**config.mk**
```make
export PLATFORM = ihp-sg13g2
export DESIGN_NAME = coin_payout_fsm
export DESIGN_NICKNAME = d
export VERILOG_FILES = /design/src/rtl/vend_pkg.sv /design/src/rtl/payout_timer.sv /design/src/rtl/coin_payout_fsm.sv
export SDC_FILE = /design/constraint.sdc
export NUM_CORES = 1
export LEC_CHECK = 0
export BUFFER_PORTS_ARGS = -buffer_cell sg13g2_buf_2
export CORE_MARGIN = 20
export CORE_UTILIZATION = 40
export DETAILED_ROUTE_END_ITERATION = 10
export PLACE_DENSITY = 0.64
export SYNTH_ARGS = -nofsm -noshare
export SYNTH_HDL_FRONTEND = slang
export SYNTH_SLANG_ARGS = --single-unit
```
**constraint.sdc**
```tcl
create_clock -name clk -period 2.3 [get_ports clk]
set_input_delay 0.23 -clock clk [delete_from_list [all_inputs] [get_ports clk]]
set_output_delay 0.23 -clock clk [all_outputs]
set_load 0.005 [all_outputs]
```
**src/rtl/vend_pkg.sv**
```systemverilog
// Shared vending definitions: payout FSM state encodings and coin unit values.
// The credit-side FSM uses the same coin units.
package vend_pkg;

  typedef enum logic [2:0] {
    ST_IDLE  = 3'd0,
    ST_SEL   = 3'd1,
    ST_EJECT = 3'd2,
    ST_GAP   = 3'd3,
    ST_DONE  = 3'd4,
    ST_ERR   = 3'd5
  } state_t;

  localparam int COIN5_UNITS  = 1;
  localparam int COIN10_UNITS = 2;

endpackage

```
**src/rtl/payout_timer.sv**
```systemverilog
// Loadable up-counter with clear and enable. term is high while the count equals
// LIMIT-1, and the count holds there.
module payout_timer #(
  parameter  int LIMIT = 4,
  localparam int W     = (LIMIT > 1) ? $clog2(LIMIT) : 1
) (
  input  logic         clk,
  input  logic         rst,
  input  logic         clr,
  input  logic         en,
  input  logic         ld,
  input  logic [W-1:0] ld_val,
  output logic         term
);

  logic [W-1:0] cnt;

  assign term = (cnt == W'(LIMIT - 1));

  always_ff @(posedge clk or posedge rst) begin
    if (rst)             cnt <= '0;
    else if (clr)        cnt <= '0;
    else if (ld)         cnt <= ld_val;
    else if (en && !term) cnt <= cnt + W'(1);
  end

endmodule

```
**src/rtl/coin_payout_fsm.sv**
```systemverilog
// Change/refund dispenser driving 5- and 10-unit hoppers with a request/ack handshake.
// Define COIN_TALLY_EN to add saturating acknowledged-ejection tallies per coin type.
module coin_payout_fsm
  import vend_pkg::*;
#(
  parameter int AMT_W      = 4,
  parameter int TIMEOUT    = 1000,
  parameter int GAP_CYCLES = 4
) (
  input  logic             clk,
  input  logic             rst,
  input  logic             start,
  input  logic [AMT_W-1:0] amount,
  input  logic             hopper_ack,
  input  logic             empty5,
  input  logic             empty10,
  output logic             eject5,
  output logic             eject10,
  output logic             busy,
  output logic             done,
  output logic             error,
  output logic [AMT_W-1:0] remaining,
`ifdef COIN_TALLY_EN
  output logic [7:0]       tally5,
  output logic [7:0]       tally10,
`endif
  output logic [2:0]       state
);

  state_t st;
  logic   coin10;
  logic   to_term, gap_term;

  // The timeout counter restarts on every EJECT entry; ack also clears it.
  payout_timer #(.LIMIT(TIMEOUT)) u_to_timer (
    .clk, .rst,
    .clr   (st != ST_EJECT || hopper_ack),
    .en    (st == ST_EJECT),
    .ld    (1'b0),
    .ld_val('0),
    .term  (to_term)
  );

  payout_timer #(.LIMIT(GAP_CYCLES)) u_gap_timer (
    .clk, .rst,
    .clr   (st != ST_GAP),
    .en    (st == ST_GAP),
    .ld    (1'b0),
    .ld_val('0),
    .term  (gap_term)
  );

  always_ff @(posedge clk or posedge rst) begin
    if (rst) begin
      st        <= ST_IDLE;
      remaining <= '0;
      coin10    <= 1'b0;
`ifdef COIN_TALLY_EN
      tally5    <= '0;
      tally10   <= '0;
`endif
    end else begin
      case (st)
        ST_IDLE, ST_ERR: if (start) begin
          remaining <= amount;
          st        <= ST_SEL;
        end
        ST_SEL: begin
          if (remaining == '0)
            st <= ST_DONE;
          else if (remaining >= AMT_W'(COIN10_UNITS) && !empty10) begin
            coin10 <= 1'b1;
            st     <= ST_EJECT;
          end else if (!empty5) begin
            coin10 <= 1'b0;
            st     <= ST_EJECT;
          end else
            st <= ST_ERR;
        end
        ST_EJECT: begin
          // Ack takes priority over a simultaneous timeout expiry.
          if (hopper_ack) begin
            remaining <= remaining - (coin10 ? AMT_W'(COIN10_UNITS) : AMT_W'(COIN5_UNITS));
            st        <= ST_GAP;
`ifdef COIN_TALLY_EN
            if (coin10) begin
              if (tally10 != 8'hFF) tally10 <= tally10 + 8'd1;
            end else begin
              if (tally5 != 8'hFF) tally5 <= tally5 + 8'd1;
            end
`endif
          end else if (to_term)
            st <= ST_ERR;
        end
        ST_GAP:  if (gap_term) st <= ST_SEL;
        ST_DONE: st <= ST_IDLE;
        default: st <= ST_IDLE;
      endcase
    end
  end

  assign state   = st;
  assign eject10 = (st == ST_EJECT) &&  coin10;
  assign eject5  = (st == ST_EJECT) && !coin10;
  assign busy    = (st == ST_SEL) || (st == ST_EJECT) || (st == ST_GAP);
  assign done    = (st == ST_DONE);
  assign error   = (st == ST_ERR);

endmodule

```
# --- Word-level counts from Yosys, hierarchy flattened ---
# Cells that the tools add are included.
word_totals:
  register_bits: 20
  latchBits: 0
  ram_bits: 0
  mem_bits_ro: 0
  inputBits: 10
  output_inout_bits: 12
  elab_cells: 63
  mem_count: 0
op_classes:
  add_sub_neg: 3
  mul: 0
  div: 0
  order_cmp: 1
  n_eq_ne: 14
  n_shift: 0
  mux: 18
  n_bitwise: 1
  n_reduce_logical: 21
op_table:
  columns: ["cell", "n"]
  rows:
  - ["two-way mux 3 bit", 7]
  - ["two-way mux 10 bit", 2]
  - ["one-hot mux 3 bit (4 select lines)", 1]
  - ["adder 10 x 1 -> 10 bit (second input constant)", 1]
  - ["== test 10 bit (second input constant)", 1]
  - ["AND reduction 3 bit", 3]
  - ["two-way mux 4 bit", 2]
  - ["one-hot mux 4 bit (2 select lines)", 1]
  - ["== test 3 x 2 -> 1 bit (second input constant)", 2]
  - ["== test 3 bit (second input constant)", 2]
  - ["two-way mux 2 bit", 3]
  - ["!= test 2 bit (second input constant)", 3]
  - ["!= test 3 x 2 -> 1 bit (second input constant)", 2]
  - ["nonzero test 2 bit", 3]
  - ["logical AND 1 bit", 5]
  - ["greater-or-equal comparator 4 x 2 -> 1 bit (second input constant)", 1]
  - ["logical NOT 1 bit", 4]
  - ["logical NOT 4 bit", 1]
  - ["subtractor 4 x 2 -> 4 bit", 1]
  - ["== test 3 x 1 -> 1 bit (second input constant)", 1]
  - ["logical NOT 3 bit", 1]
  - ["logical OR 1 bit", 3]
  - ["!= test 3 bit (second input constant)", 1]
  - ["adder 2 x 1 -> 2 bit (second input constant)", 1]
  - ["5 further kinds", 6]

# --- Longest topological paths before layout ---
# Gate-level depths: netlist of the first run.
depth:
  ltp_word: 5
  depth_mapped: 7
  depth_no_buf: 5

# --- Cells and area by module ---
# From an unflattened synthesis of the first run, not the netlist that was laid out.
hier_totals:
  hier_cells: 174
  area_unflattened_um2: 2427.5
by_module_without_submodules:
  columns: ["mod", "instances", "cells_per_inst", "area_each_um2", "seq_area_each_um2"]
  rows:
  - ["coin_payout_fsm", 1, 86, 1130.3, 391.9]
  - ["payout_timer at u_to_timer", 1, 75, 1097.6, 489.9]
  - ["payout_timer at u_gap_timer", 1, 13, 199.6, 98.0]

# --- Worst setup path after synthesis of the first run ---
# No wires, ideal clock.
synth_path:
  path_kind: "flip-flop to flip-flop"
  startpoint: "reg st[0] (netlist: state[0])"
  endpoint: "reg remaining[1]"
  setup_ps: 119
  arrival_time_ps: 871
  slack_ps: 1310
  stages_incl_launch_ff: 7
  n_path_buf: 1
  period_less_slack_ps: 990
  path_cell_list: "dfrbpq_1 > nor2b_2 > and2_1 > a22oi_1 > buf_4 > a21o_1 > a21o_1"
synth_via:
  elab_chain_len: 4
synth_lines:
  columns: ["element", "line", "text"]
  rows:
  - ["start, declared", "coin_payout_fsm.sv:30", "state_t st;"]
  - ["start signal, assigned", "coin_payout_fsm.sv:55", "st <= ST_IDLE;"]
  - ["start signal, assigned", "coin_payout_fsm.sv:66", "st <= ST_SEL;"]
  - ["start signal, assigned", "coin_payout_fsm.sv:70", "st <= ST_DONE;"]
  - ["== test 3 bit *", null, null]
  - ["via error", "coin_payout_fsm.sv:21", "output logic error,"]
  - ["OR reduction 2 bit *", "coin_payout_fsm.sv:63", "case (st)"]
  - ["!= test 2 bit (no source line) / nonzero test 2 bit (equally long branches)", null, null]
  - ["AND reduction 3 bit (no source line)", null, null]
  - ["end signal, assigned", "coin_payout_fsm.sv:65", "remaining <= amount;"]
  - ["end signal, assigned", "coin_payout_fsm.sv:83", "remaining <= remaining - (coin10 ? AMT_W'(COIN10_UNITS) : AMT_W'(COIN5_UNITS));"]
  - ["end, declared", "coin_payout_fsm.sv:22", "output logic [AMT_W-1:0] remaining,"]
# Mark *: on every way through the listed nets, which the timed path passes. The rest lies on a longest branch.
# A chain may end at the register's enable or synchronous reset.

# --- Worst setup path after layout of the first run ---
layout_path:
  startpoint: "reg st[0] (netlist: state[0])"
  endpoint: "out eject5"
layout_via:
  elab_chain_len: 2
layout_lines:
  columns: ["element", "line", "text"]
  rows:
  - ["== test 3 x 2 -> 1 bit", "coin_payout_fsm.sv:104", "assign eject5 = (st == ST_EJECT) && !coin10;"]
  - ["logical AND 1 bit", "coin_payout_fsm.sv:104", null]
  - ["end, declared", "coin_payout_fsm.sv:17", "output logic eject5,"]
# Every way passes these cells.

==> results of run 1 <==
## registers in the layout, indices dropped and copies added (netlist names)
register and flops:
u_gap_timer.cnt 2, state 3, u_to_timer.cnt 10, coin10 1, remaining 4
## layout by cell type (no fill, tap or decap)
| cell type | netlist | routed |
|---|---|---|
| buf_2 | 0 | 21 |
| dfrbpq_1 | 20 | 20 |
| nor2_1 | 14 | 14 |
| a21oi_1 | 10 | 10 |
| o21ai_1 | 9 | 9 |
| and2_1 | 8 | 8 |
| nor3_1 | 7 | 7 |
| buf_1 | 0 | 6 |
| nand2_1 | 5 | 5 |
| xor2_1 | 5 | 5 |
| inv_1 | 5 | 5 |
| buf_4 | 4 | 5 |
| nand2b_1 | 4 | 4 |
| nand3_1 | 4 | 4 |
| xnor2_1 | 3 | 3 |
| nor2b_1 | 3 | 3 |
| a22oi_1 | 3 | 3 |
| a21o_1 | 3 | 3 |
| nor2b_2 | 2 | 2 |
| mux2_1 | 2 | 2 |
| nor2_2 | 1 | 1 |
| and3_2 | 1 | 1 |
| and4_2 | 1 | 1 |
| nor4_2 | 1 | 1 |
| and4_1 | 1 | 1 |
| nor4_1 | 1 | 1 |
| nand3b_1 | 1 | 1 |
| nand2_2 | 1 | 1 |
| nand4_1 | 1 | 1 |
| or2_1 | 1 | 1 |
| a221oi_1 | 1 | 1 |
## power by group through the flow
stage	clock network [mW]	logic [mW]	registers [mW]
floorplan	0	0.266	0.632
global route	0.170	0.407	0.654
finish	0.153	0.362	0.647
detailed placement	0	0.365	0.651
global placement	0	0.356	0.649
CTS	0.157	0.365	0.647
## worst max-delay path, cell delays in order, from the launching register on
cell and delay (ps):
dfrbpq_1 250, nor2_2 110, nand2_2 140, nor2_1 140
buf_2 120
## synth_stat cells (4+ instances only)
cell type	n	area, µm²
dfrbpq_1	20	980
o21ai_1	9	81.6
nand3_1	4	36.3
nor3_1	7	63.5
xor2_1	5	72.6
and2_1	8	72.6
nor2_1	14	102
a21oi_1	10	90.7
nand2_1	5	36.3
nand2b_1	4	36.3
inv_1	5	27.2
buf_4	4	58.1
## layer usage
layer | up-vias | track usage | wire length [µm]
Metal4 | 0 | 0 | 37
Metal2 | 426 | 0.110 | 1880
Metal5 | - | 0 | 0
Metal1 | 492 | - | -
Metal3 | 8 | 0.0707 | 1690
## per-stage QoR
stage	setup WS [ps]	hold WS (ps)
after CTS	1130	249
after global placement	1160	271
after floorplan	1310	261
after detailed placement	1150	294
after global routing	1040	256
final	1130	257
## cell families (layout without fill, tap and decap cells)
logic type | count (synthesis) | in the layout
XOR/XNOR | 8 | 8
AO/OA/AOI/OAI | 26 | 26
buffers and inverters | 9 | 37
flip-flops | 20 | 20
multiplexers | 2 | 2
AND/OR/NAND/NOR | 57 | 57
## final cells by class
class	instances	area [µm²]
repair buffers	27	234
clock buffers	5	72.6
flip-flops and latches	20	980
inverters	5	27.2
fillers	294	2550
multi-input cells	93	940
## worst paths after layout
kind / slack [ps] / depth (start not counted) / startpoint / end
setup / recovery: 1130 / 4 / state[0] / eject5
hold / removal: 260 / 3 / empty10 / coin10
setup reg to reg: 1140 / 5 / state[0] / remaining[1]
hold reg to reg: 310 / 1 / u_gap_timer.cnt[0] / u_gap_timer.cnt[0]
max in group asynchronous: 1490 / 4 / rst / u_gap_timer.cnt[1]
min in group asynchronous: 360 / 2 / rst / remaining[0]
==> implementation parameters, run 1 <==
Parameter                              Value

Placed design
  RePlAce Congestion    0.521
  Placement-stage cell area    2180 µm²
  Hpwl dp    2.87 mm
  Cell count after placement    145
  Port buffer count    21

Clocking
  H-tree level count    2
  Maximum root-to-sink buffer count    2
  Clock-pin slew on the worst setup and hold paths    40 ps
  Clock sinks    20
  Post-cts resize count    0
  Root Buffer    buf_4
  CTS tree    done
  Buffers inserted during post-CTS setup optimization    0
  Clock insertion delay at the later pin of the skew report    190 ps
  Total of hold buffers inserted after clock tree synthesis    0
  CTS buffer count    5

Critical path
  Data arrival time of the critical path    940 ps
  Peak fanout along the critical path    8
  Crit Path Category    reg -> out
  Data required time at the worst endpoint    2070 ps
  Launching element type of the critical path    flip-flop
  Critical path capture point type    output pin

Timing
  Maximum clock skew at final layout    3.32 ps
  Setup TNS after final layout    0 ps
  Final worst path period share    0.510
  Peak Freq    852 MHz
  Number of endpoints with negative hold slack in the final report    0
  Period minus WS final    1170 ps
  Number of max-slew violations in the final report    0
  Number of max-fanout violations in the final report    0
  Setup repair after global routing missed its margin    false
  Worst relative slew slack    0.863
  Final count of negative-setup-slack endpoints    0
  Slew at the pin closest to its max-slew limit    344 ps

Global route
  Largest net degree at the start of global routing    9
  Number of global-route vias before repair    990
  Global route overflow    0
  Overall fraction of global-route tracks in use    0.0440
  First-pass GRT wire length    5.93 mm
  Number of antenna violations at the first check in global routing    0

Route
  Total iterations of the first detailed-routing run    4
  Overall via count from detail_route    926
  Average detailed-routed wire length per instance    24.0 µm
  First DRT Iteration DRCs    20
  DRC Markers    0
  Routed via count divided by cell count    6.17
  Routed Antenna Nets    0
  Detailed Route WL    3.61 mm

Power and ir drop
  Power share of the clock group    0.132
  Standby leakage power    168 nW
  Power Density    516 nW/µm²
  Total power draw    1.16 mW
  Internal power consumption    0.839 mW
  Combinational cell fraction of total power    0.311
  Sequential group share of total power    0.557
  Switching power    0.322 mW
  Peak supply drop    3.51 mV
  Proportion of total power due to net switching    0.277

Cells and area
  Finished layout cell area    2250 µm²
  Number of standard cells in the final layout excluding fillers    150
  Share of the core filled with cells    0.469
  Number of antenna repair diodes    0
  Layout overhead on the synthesized area    12.4%
  Fraction of layout instances using a drive strength above 1    0.220
  Number of nets in the final layout    162

Logic synthesis
  Count of cell types in the netlist    29
  Sequential cell area fraction in the yosys report    0.489
  Number of register bits inferred by synthesis    20
  Synthesized cell area    2000 µm²
  Post-Syn Nets    132
  Warnings from Yosys    1
  Most used DFF post-synth    dfrbpq_1
  Synth Area per Inst    16.4 µm²
  Simple-gate share of the synthesized area    0.264
  Dominant combinational cell family by area after synthesis    simple AND/OR/NAND/NOR gates
  Area fraction in compound gates after synthesis    0.128
  Instance count of the mapped netlist    122
  Xor/xnor cell area share of the yosys netlist    0.0579
  Post-synthesis mux area share    0.0181

Floorplanning
  Number of cell rows    18
  Die extent in y    111 µm
  Area of the core    4800 µm²
  Total Die Area    12300 µm²
  Effective utilization at floorplan    0.418
  Die span in x    111 µm
  Number of tap instances    0
  I/O pin count    22

Run status
  Outcome    completed

Flow run
  Max Cap Viol    0

Min path
  Class of the worst hold path    in -> reg
(Power assumes the default switching activity.)
==> run 2, diff against run 1 <==
ABC_AREA = 1   (was default)
clock period = 1.2 ns   (was 2.3 ns; I/O delays follow)
==> implementation parameters, run 2 <==
Parameter                              Value

Power and ir drop
  Standby leakage power    143 nW (-15%)
  Peak supply drop    7.45 mV (+110%)
  Internal power consumption    1.55 mW (+84%)
  Power Density    956 nW/µm² (+85%)
  Power share of the clock group    0.136 (+0.004)
  Sequential group share of total power    0.562 (+0.005)
  Switching power    0.633 mW (+96%)
  Proportion of total power due to net switching    0.290 (+0.0128)
  Combinational cell fraction of total power    0.302 (-0.009)

Timing
  Setup repair after global routing missed its margin    false
  Worst relative slew slack    0.907 (+0.0449)
  Number of endpoints with negative hold slack in the final report    0 (unchanged)
  Period minus WS final    1070 ps
  Number of max-fanout violations in the final report    0 (unchanged)
  Peak Freq    935 MHz
  Slew at the pin closest to its max-slew limit    232 ps (-112 ps)
  Final count of negative-setup-slack endpoints    0 (unchanged)
  Maximum clock skew at final layout    2.63 ps (-0.690 ps)
  Setup TNS after final layout    0 ps (unchanged)
  Minimum hold slack    117 ps (-140 ps)
  Number of max-slew violations in the final report    0 (unchanged)
  Final worst path period share    0.892

Cells and area
  Number of standard cells in the final layout excluding fillers    172 (+15%)
  Fraction of layout instances using a drive strength above 1    0.209 (-0.0107)
  Final-layout fill cell count    299 (+1.7%)
  Number of nets in the final layout    184 (+14%)
  Combined area of the multi-input logic cells    878 µm² (-6.6%)
  Layout overhead on the synthesized area    14.7%
  Number of antenna repair diodes    0 (unchanged)
  Flip-flop count of the largest register after layout    10 (unchanged)
  Leading cell type in the layout, fill and taps excluded    buf_2
  Register area    980 µm² (unchanged)
  Register with the most flip-flops    u_to_timer.cnt
  Most frequent cells in the layout    buf_2, dfrbpq_1, nor2_1, nand2_1, inv_1
  Finished layout cell area    2280 µm² (+1.2%)

Flow run
  Max Cap Viol    0 (unchanged)

Clocking
  Total of hold buffers inserted after clock tree synthesis    0 (unchanged)
  CTS buffer count    5 (unchanged)
  Maximum root-to-sink buffer count    2 (unchanged)
  Clock-pin slew on the worst setup and hold paths    40 ps (about the same)
  Clock sinks    20 (unchanged)
  CTS tree    done
  Root Buffer    buf_4
  Buffers inserted during post-CTS setup optimization    0 (unchanged)
  Post-cts resize count    0 (unchanged)
  H-tree level count    2 (unchanged)
  Clock insertion delay at the later pin of the skew report    190 ps (about the same)

Run status
  Outcome    completed

Critical path
  Peak fanout along the critical path    6 (-2)
  Critical path, cell by cell    inv_1 > a21oi_1 > nor2_1 > nand2b_1 > nand2b_1 > a21oi_1 > nand2_1 > nand2_1
  Launching element type of the critical path    flip-flop
  Data arrival time of the critical path    1150 ps (+210 ps)
  Largest stage delay on the critical path    250 ps (about the same)
  Data required time at the worst endpoint    1280 ps (-790 ps)
  Buffering stage count on the worst path with inverters included    1 (unchanged)
  Slowest stage cell, crit path    dfrbpq_1
  Crit Path Category    reg -> reg
  Crit path max-delay family    simple AND/OR/NAND/NOR gates
  Critical path capture point type    flip-flop

Floorplanning
  Area of the core    4500 µm² (-6.2%)
  Die span in x    111 µm (-0.26%)
  Number of cell rows    17 (-1)
  Effective utilization at floorplan    0.442 (+0.0240)
  Number of tap instances    0 (unchanged)
  Die extent in y    111 µm (-0.26%)
  I/O pin count    22 (unchanged)
  Total Die Area    12200 µm² (-0.51%)

Global route
  First-pass GRT wire length    5.98 mm (+0.74%)
  Overall fraction of global-route tracks in use    0.0447 (+0.000728)
  Global route overflow    0 (unchanged)
  Largest net degree at the start of global routing    9 (unchanged)
  Number of antenna violations at the first check in global routing    0 (unchanged)
  Number of global-route vias before repair    1032 (+4.2%)

Logic synthesis
  Sequential cell area fraction in the yosys report    0.493 (+0.00399)
  Instance count of the mapped netlist    142 (+16%)
  Synthesized cell area    1990 µm² (-0.81%)
  Most frequent cells after synthesis    dfrbpq_1, nand2_1, nor2_1
  Most frequently used cell type in the post-synthesis netlist    dfrbpq_1
  Most used DFF post-synth    dfrbpq_1
  Post-Syn Nets    152 (+15%)
  Synth Area per Inst    14.0 µm² (-15%)
  Area share of the largest cell type after synthesis    0.493 (+0.00399)
  Library cell occupying the most area in the post-synthesis netlist    dfrbpq_1
  Warnings from Yosys    1 (unchanged)
  Number of register bits inferred by synthesis    20 (unchanged)
  Ranking of synthesized cells by area    dfrbpq_1, nand2_1, nor2_1
  Count of cell types in the netlist    18 (-38%)

Placed design
  Port buffer count    21 (unchanged)
  Placement-stage cell area    2210 µm² (+1.2%)
  Hpwl dp    2.87 mm (+0.27%)
  RePlAce Congestion    0.535 (+2.5%)
  Cell count after placement    167 (+15%)

Route
  Routed via count divided by cell count    5.49 (-11%)
  First DRT Iteration DRCs    22 (+10%)
  Average detailed-routed wire length per instance    20.3 µm (-15%)
  Overall via count from detail_route    944 (+1.9%)
  Routed Antenna Nets    0 (unchanged)
  Total iterations of the first detailed-routing run    4 (unchanged)
  Detailed Route WL    3.50 mm (-3.1%)
  DRC Markers    0 (unchanged)

Min path
  Class of the worst hold path    in -> reg
-- run 2: per-layer routing --
metal	wire length [µm]	share of wire	global-route usage
Metal5	0	0	0
Metal2	1930	0.55	0.114
Metal4	13	0.0037	0
Metal3	1550	0.44	0.0706
-- run 2: area by class of cell --
class	instances	share of cell area
Inverter	22	0.0573
Multi-Input combinational cell	100	0.385
Clock buffer	5	0.0318
Sequential cell	20	0.430
Timing Repair Buffer	25	0.0963
-- run 2: through the flow --
stage / setup WS (ps) / total power, mW / utilization
finish: 130 / 2.18 / 0.506
global route: 17.0 / 2.33 / 0.506
CTS: 131 / 2.20 / 0.506
detailed placement: 148 / 1.91 / 0.490
global placement: 139 / 1.88 / 0.490
floorplan: 235 / 1.65 / -
-- run 2: tightest hold or removal path, delay by kind of cell --
kind	cells	cell delay, ps
and+or+nand+nor	1	30
AOI/OAI and AO/OA	1	60
buffers and inverters	1	60
-- run 2: cell families after synthesis --
| group | count (synthesis) | synth area share |
|---|---|---|
| compound gates | 22 | 0.100 |
| xor+xnor | 3 | 0.0219 |
| buf+inv | 22 | 0.0657 |
| flops | 20 | 0.493 |
| simple gates | 75 | 0.319 |
-- run 2: power groups by stage --
stage          Combinational (mW)  Sequential [mW]  Clock [mW]
2_1_floorplan               0.432             1.22           0
4_1_cts                     0.671             1.23       0.306
6_report                    0.659             1.22       0.297
3_3_place_gp                0.649             1.23           0
5_1_grt                     0.753             1.24       0.331
3_5_place_dp                0.671             1.24           0
-- run 2: final timing paths --
| kind | startpoint | endpoint | slack [ps] | depth (start not counted) |
|---|---|---|---|---|
| max | state[2] | state[2] | 130 | 8 |
| min | amount[0] | remaining[0] | 120 | 3 |
| max reg2reg | state[2] | state[2] | 130 | 8 |
| min reg2reg | remaining[3] | remaining[3] | 310 | 2 |
| max in group asynchronous | rst | u_to_timer.cnt[7] | 660 | 3 |
| min in group asynchronous | rst | u_to_timer.cnt[3] | 240 | 2 |
==> run 3, diff against run 2 <==
ABC_AREA = default   (was 1)
CTS_CLUSTER_SIZE = 6   (was default)
==> implementation parameters, run 3 (same netlist as run 1, synthesis figures left out) <==
Parameter                              Value

Clocking
  Buffers inserted during post-CTS setup optimization    0 (unchanged)
  Post-cts resize count    0 (unchanged)
  Total of hold buffers inserted after clock tree synthesis    0 (unchanged)
  CTS buffer count    5 (unchanged)
  Root Buffer    buf_4
  Maximum root-to-sink buffer count    2 (unchanged)
  Clock sinks    20 (unchanged)
  H-tree level count    2 (unchanged)
  CTS tree    done
  Clock insertion delay at the later pin of the skew report    190 ps (about the same)
  Clock-pin slew on the worst setup and hold paths    40 ps (about the same)

Critical path
  Critical path, cell by cell    nor2b_2 > and2_1 > a22oi_1 > a21o_1 > a21o_1
  Critical path capture point type    flip-flop
  Launching element type of the critical path    flip-flop
  R2r setup slk    120 ps (about the same)
  Top cell by count, worst path    a21o_1
  Slowest stage cell, crit path    dfrbpq_1
  Crit path max-delay family    compound AO/OA/AOI/OAI gates
  Depth of the worst register-to-register path    5 (-3)
  Largest stage delay on the critical path    210 ps (-40 ps)
  Data arrival time of the critical path    1150 ps (about the same)
  Crit Path Category    reg -> reg
  Peak fanout along the critical path    7 (+1)
  Data required time at the worst endpoint    1270 ps (about the same)
  Startpoint of the worst register-to-register path    state[0]
  Buffering stage count on the worst path with inverters included    0 (-1)
  Worst R2R End    remaining[1]

Global route
  First-pass GRT wire length    6.04 mm (+1.1%)
  Largest net degree at the start of global routing    9 (unchanged)
  Number of antenna violations at the first check in global routing    0 (unchanged)
  Number of global-route vias before repair    994 (-3.7%)
  Global route overflow    0 (unchanged)
  Overall fraction of global-route tracks in use    0.0452 (+0.000540)

Timing
  Number of max-fanout violations in the final report    0 (unchanged)
  Peak Freq    926 MHz (-0.89%)
  Setup repair after global routing missed its margin    false
  Worst relative slew slack    0.874 (-0.0337)
  Final count of negative-setup-slack endpoints    0 (unchanged)
  Number of max-slew violations in the final report    0 (unchanged)
  Period minus WS final    1080 ps (+9.66 ps)
  Number of endpoints with negative hold slack in the final report    0 (unchanged)
  Final worst path period share    0.900 (+0.00805)
  Minimum hold slack    142 ps (+24.3 ps)
  Slew at the pin closest to its max-slew limit    317 ps (+84.6 ps)
  Fin worst setup slack    120 ps (-9.66 ps)
  Maximum clock skew at final layout    5.21 ps (+2.58 ps)
  Setup TNS after final layout    0 ps (unchanged)

Route
  Metal3 wirelength from detailed routing    1.73 mm (+11%)
  Routed via count divided by cell count    6.14 (+12%)
  Average detailed-routed wire length per instance    23.5 µm (+16%)
  DRC Markers    0 (unchanged)
  Routed length on Metal2    1.79 mm (-6.9%)
  Detailed Route WL    3.62 mm (+3.5%)
  Overall via count from detail_route    946 (+0.21%)
  Highest signal layer in the routed design    Metal4
  Routed Antenna Nets    0 (unchanged)
  Metal4 Routed Length    94 µm (+620%)
  Total iterations of the first detailed-routing run    4 (unchanged)
  First DRT Iteration DRCs    59 (+170%)

Power and ir drop
  Standby leakage power    168 nW (+17%)
  Power Density    975 nW/µm² (+2.0%)
  Total power draw    2.23 mW (+2.4%)
  Peak supply drop    10.5 mV (+41%)

Floorplanning
  I/O pin count    22 (unchanged)
  Effective utilization at floorplan    0.418 (-0.0240)
  Number of cell rows    18 (+1)
  Die extent in y    111 µm (+0.26%)
  Number of tap instances    0 (unchanged)
  Total Die Area    12300 µm² (+0.52%)
  Area of the core    4800 µm² (+6.6%)
  Die span in x    111 µm (+0.26%)

Cells and area
  Layout overhead on the synthesized area    14.2%
  Fraction of layout instances using a drive strength above 1    0.221 (+0.0115)
  Leading cell type in the layout, fill and taps excluded    buf_2
  Final-layout fill cell count    284 (-5.0%)
  Share of the core filled with cells    0.477 (-0.0295)
  Flip-flop count of the largest register after layout    10 (unchanged)
  Most frequent cells in the layout    buf_2, dfrbpq_1, nor2_1, a21oi_1
  Number of antenna repair diodes    0 (unchanged)
  Number of nets in the final layout    166 (-9.8%)
  Register with the most flip-flops    u_to_timer.cnt

Placed design
  Worst-case setup slack after placement    141 ps (-7.35 ps)
  Port buffer count    21 (unchanged)
  Hpwl dp    2.85 mm (-0.70%)
  RePlAce Congestion    0.518 (-3.1%)

Run status
  Outcome    completed

Min path
  Hold Path Depth    3 (unchanged)
  Startpoint of the lowest-slack hold path    empty10
  End of the worst hold path    coin10
  Class of the worst hold path    in -> reg

Flow run
  Max Cap Viol    0 (unchanged)
-- run 3: final cells by class --
class                   count  area, µm²  area share
clock buffers               5       72.6      0.0317
inverters                   5       27.2      0.0119
multi-input cells          93        940       0.410
flip-flops and latches     20        980       0.428
repair buffers             31        270       0.118
-- run 3: tightest hold or removal path, stage by stage --
cell and delay [ps]:
buf_2 60, nor3_1 40, a21o_1 80
-- run 3: worst max-delay path by stage --
| stage | cells after the start | end | start | slack (ps) |
|---|---|---|---|---|
| 6_report | 5 | remaining[1] | state[0] | 120 |
| 5_1_grt | 5 | remaining[1] | state[0] | 20 |
| 4_1_cts | 5 | remaining[1] | state[0] | 130 |
| 3_5_place_dp | 4 | remaining[1] | state[1] | 140 |
| 3_3_place_gp | 4 | remaining[1] | state[1] | 170 |
| 2_1_floorplan | 6 | remaining[1] | state[0] | 210 |
-- run 3: layer usage --
metal	vias up	track usage
Metal5	-	0
Metal4	0	0
Metal3	15	0.0718
Metal2	432	0.115
Metal1	499	-
-- run 3: where the power goes --
| group | internal, mW | switching, mW | total (mW) |
|---|---|---|---|
| combinational | 0.346 | 0.355 | 0.700 |
| clock | 0.153 | 0.142 | 0.296 |
| sequential | 1.12 | 0.115 | 1.24 |
| total | 1.62 | 0.612 | 2.23 |
-- run 3: per-stage QoR --
stage	std cells	area (µm²)
4_1_cts	154	2290
5_1_grt	154	2290
3_5_place_dp	149	2220
3_3_place_gp	148	2210
6_report	154	2290
2_1_floorplan	122	2000
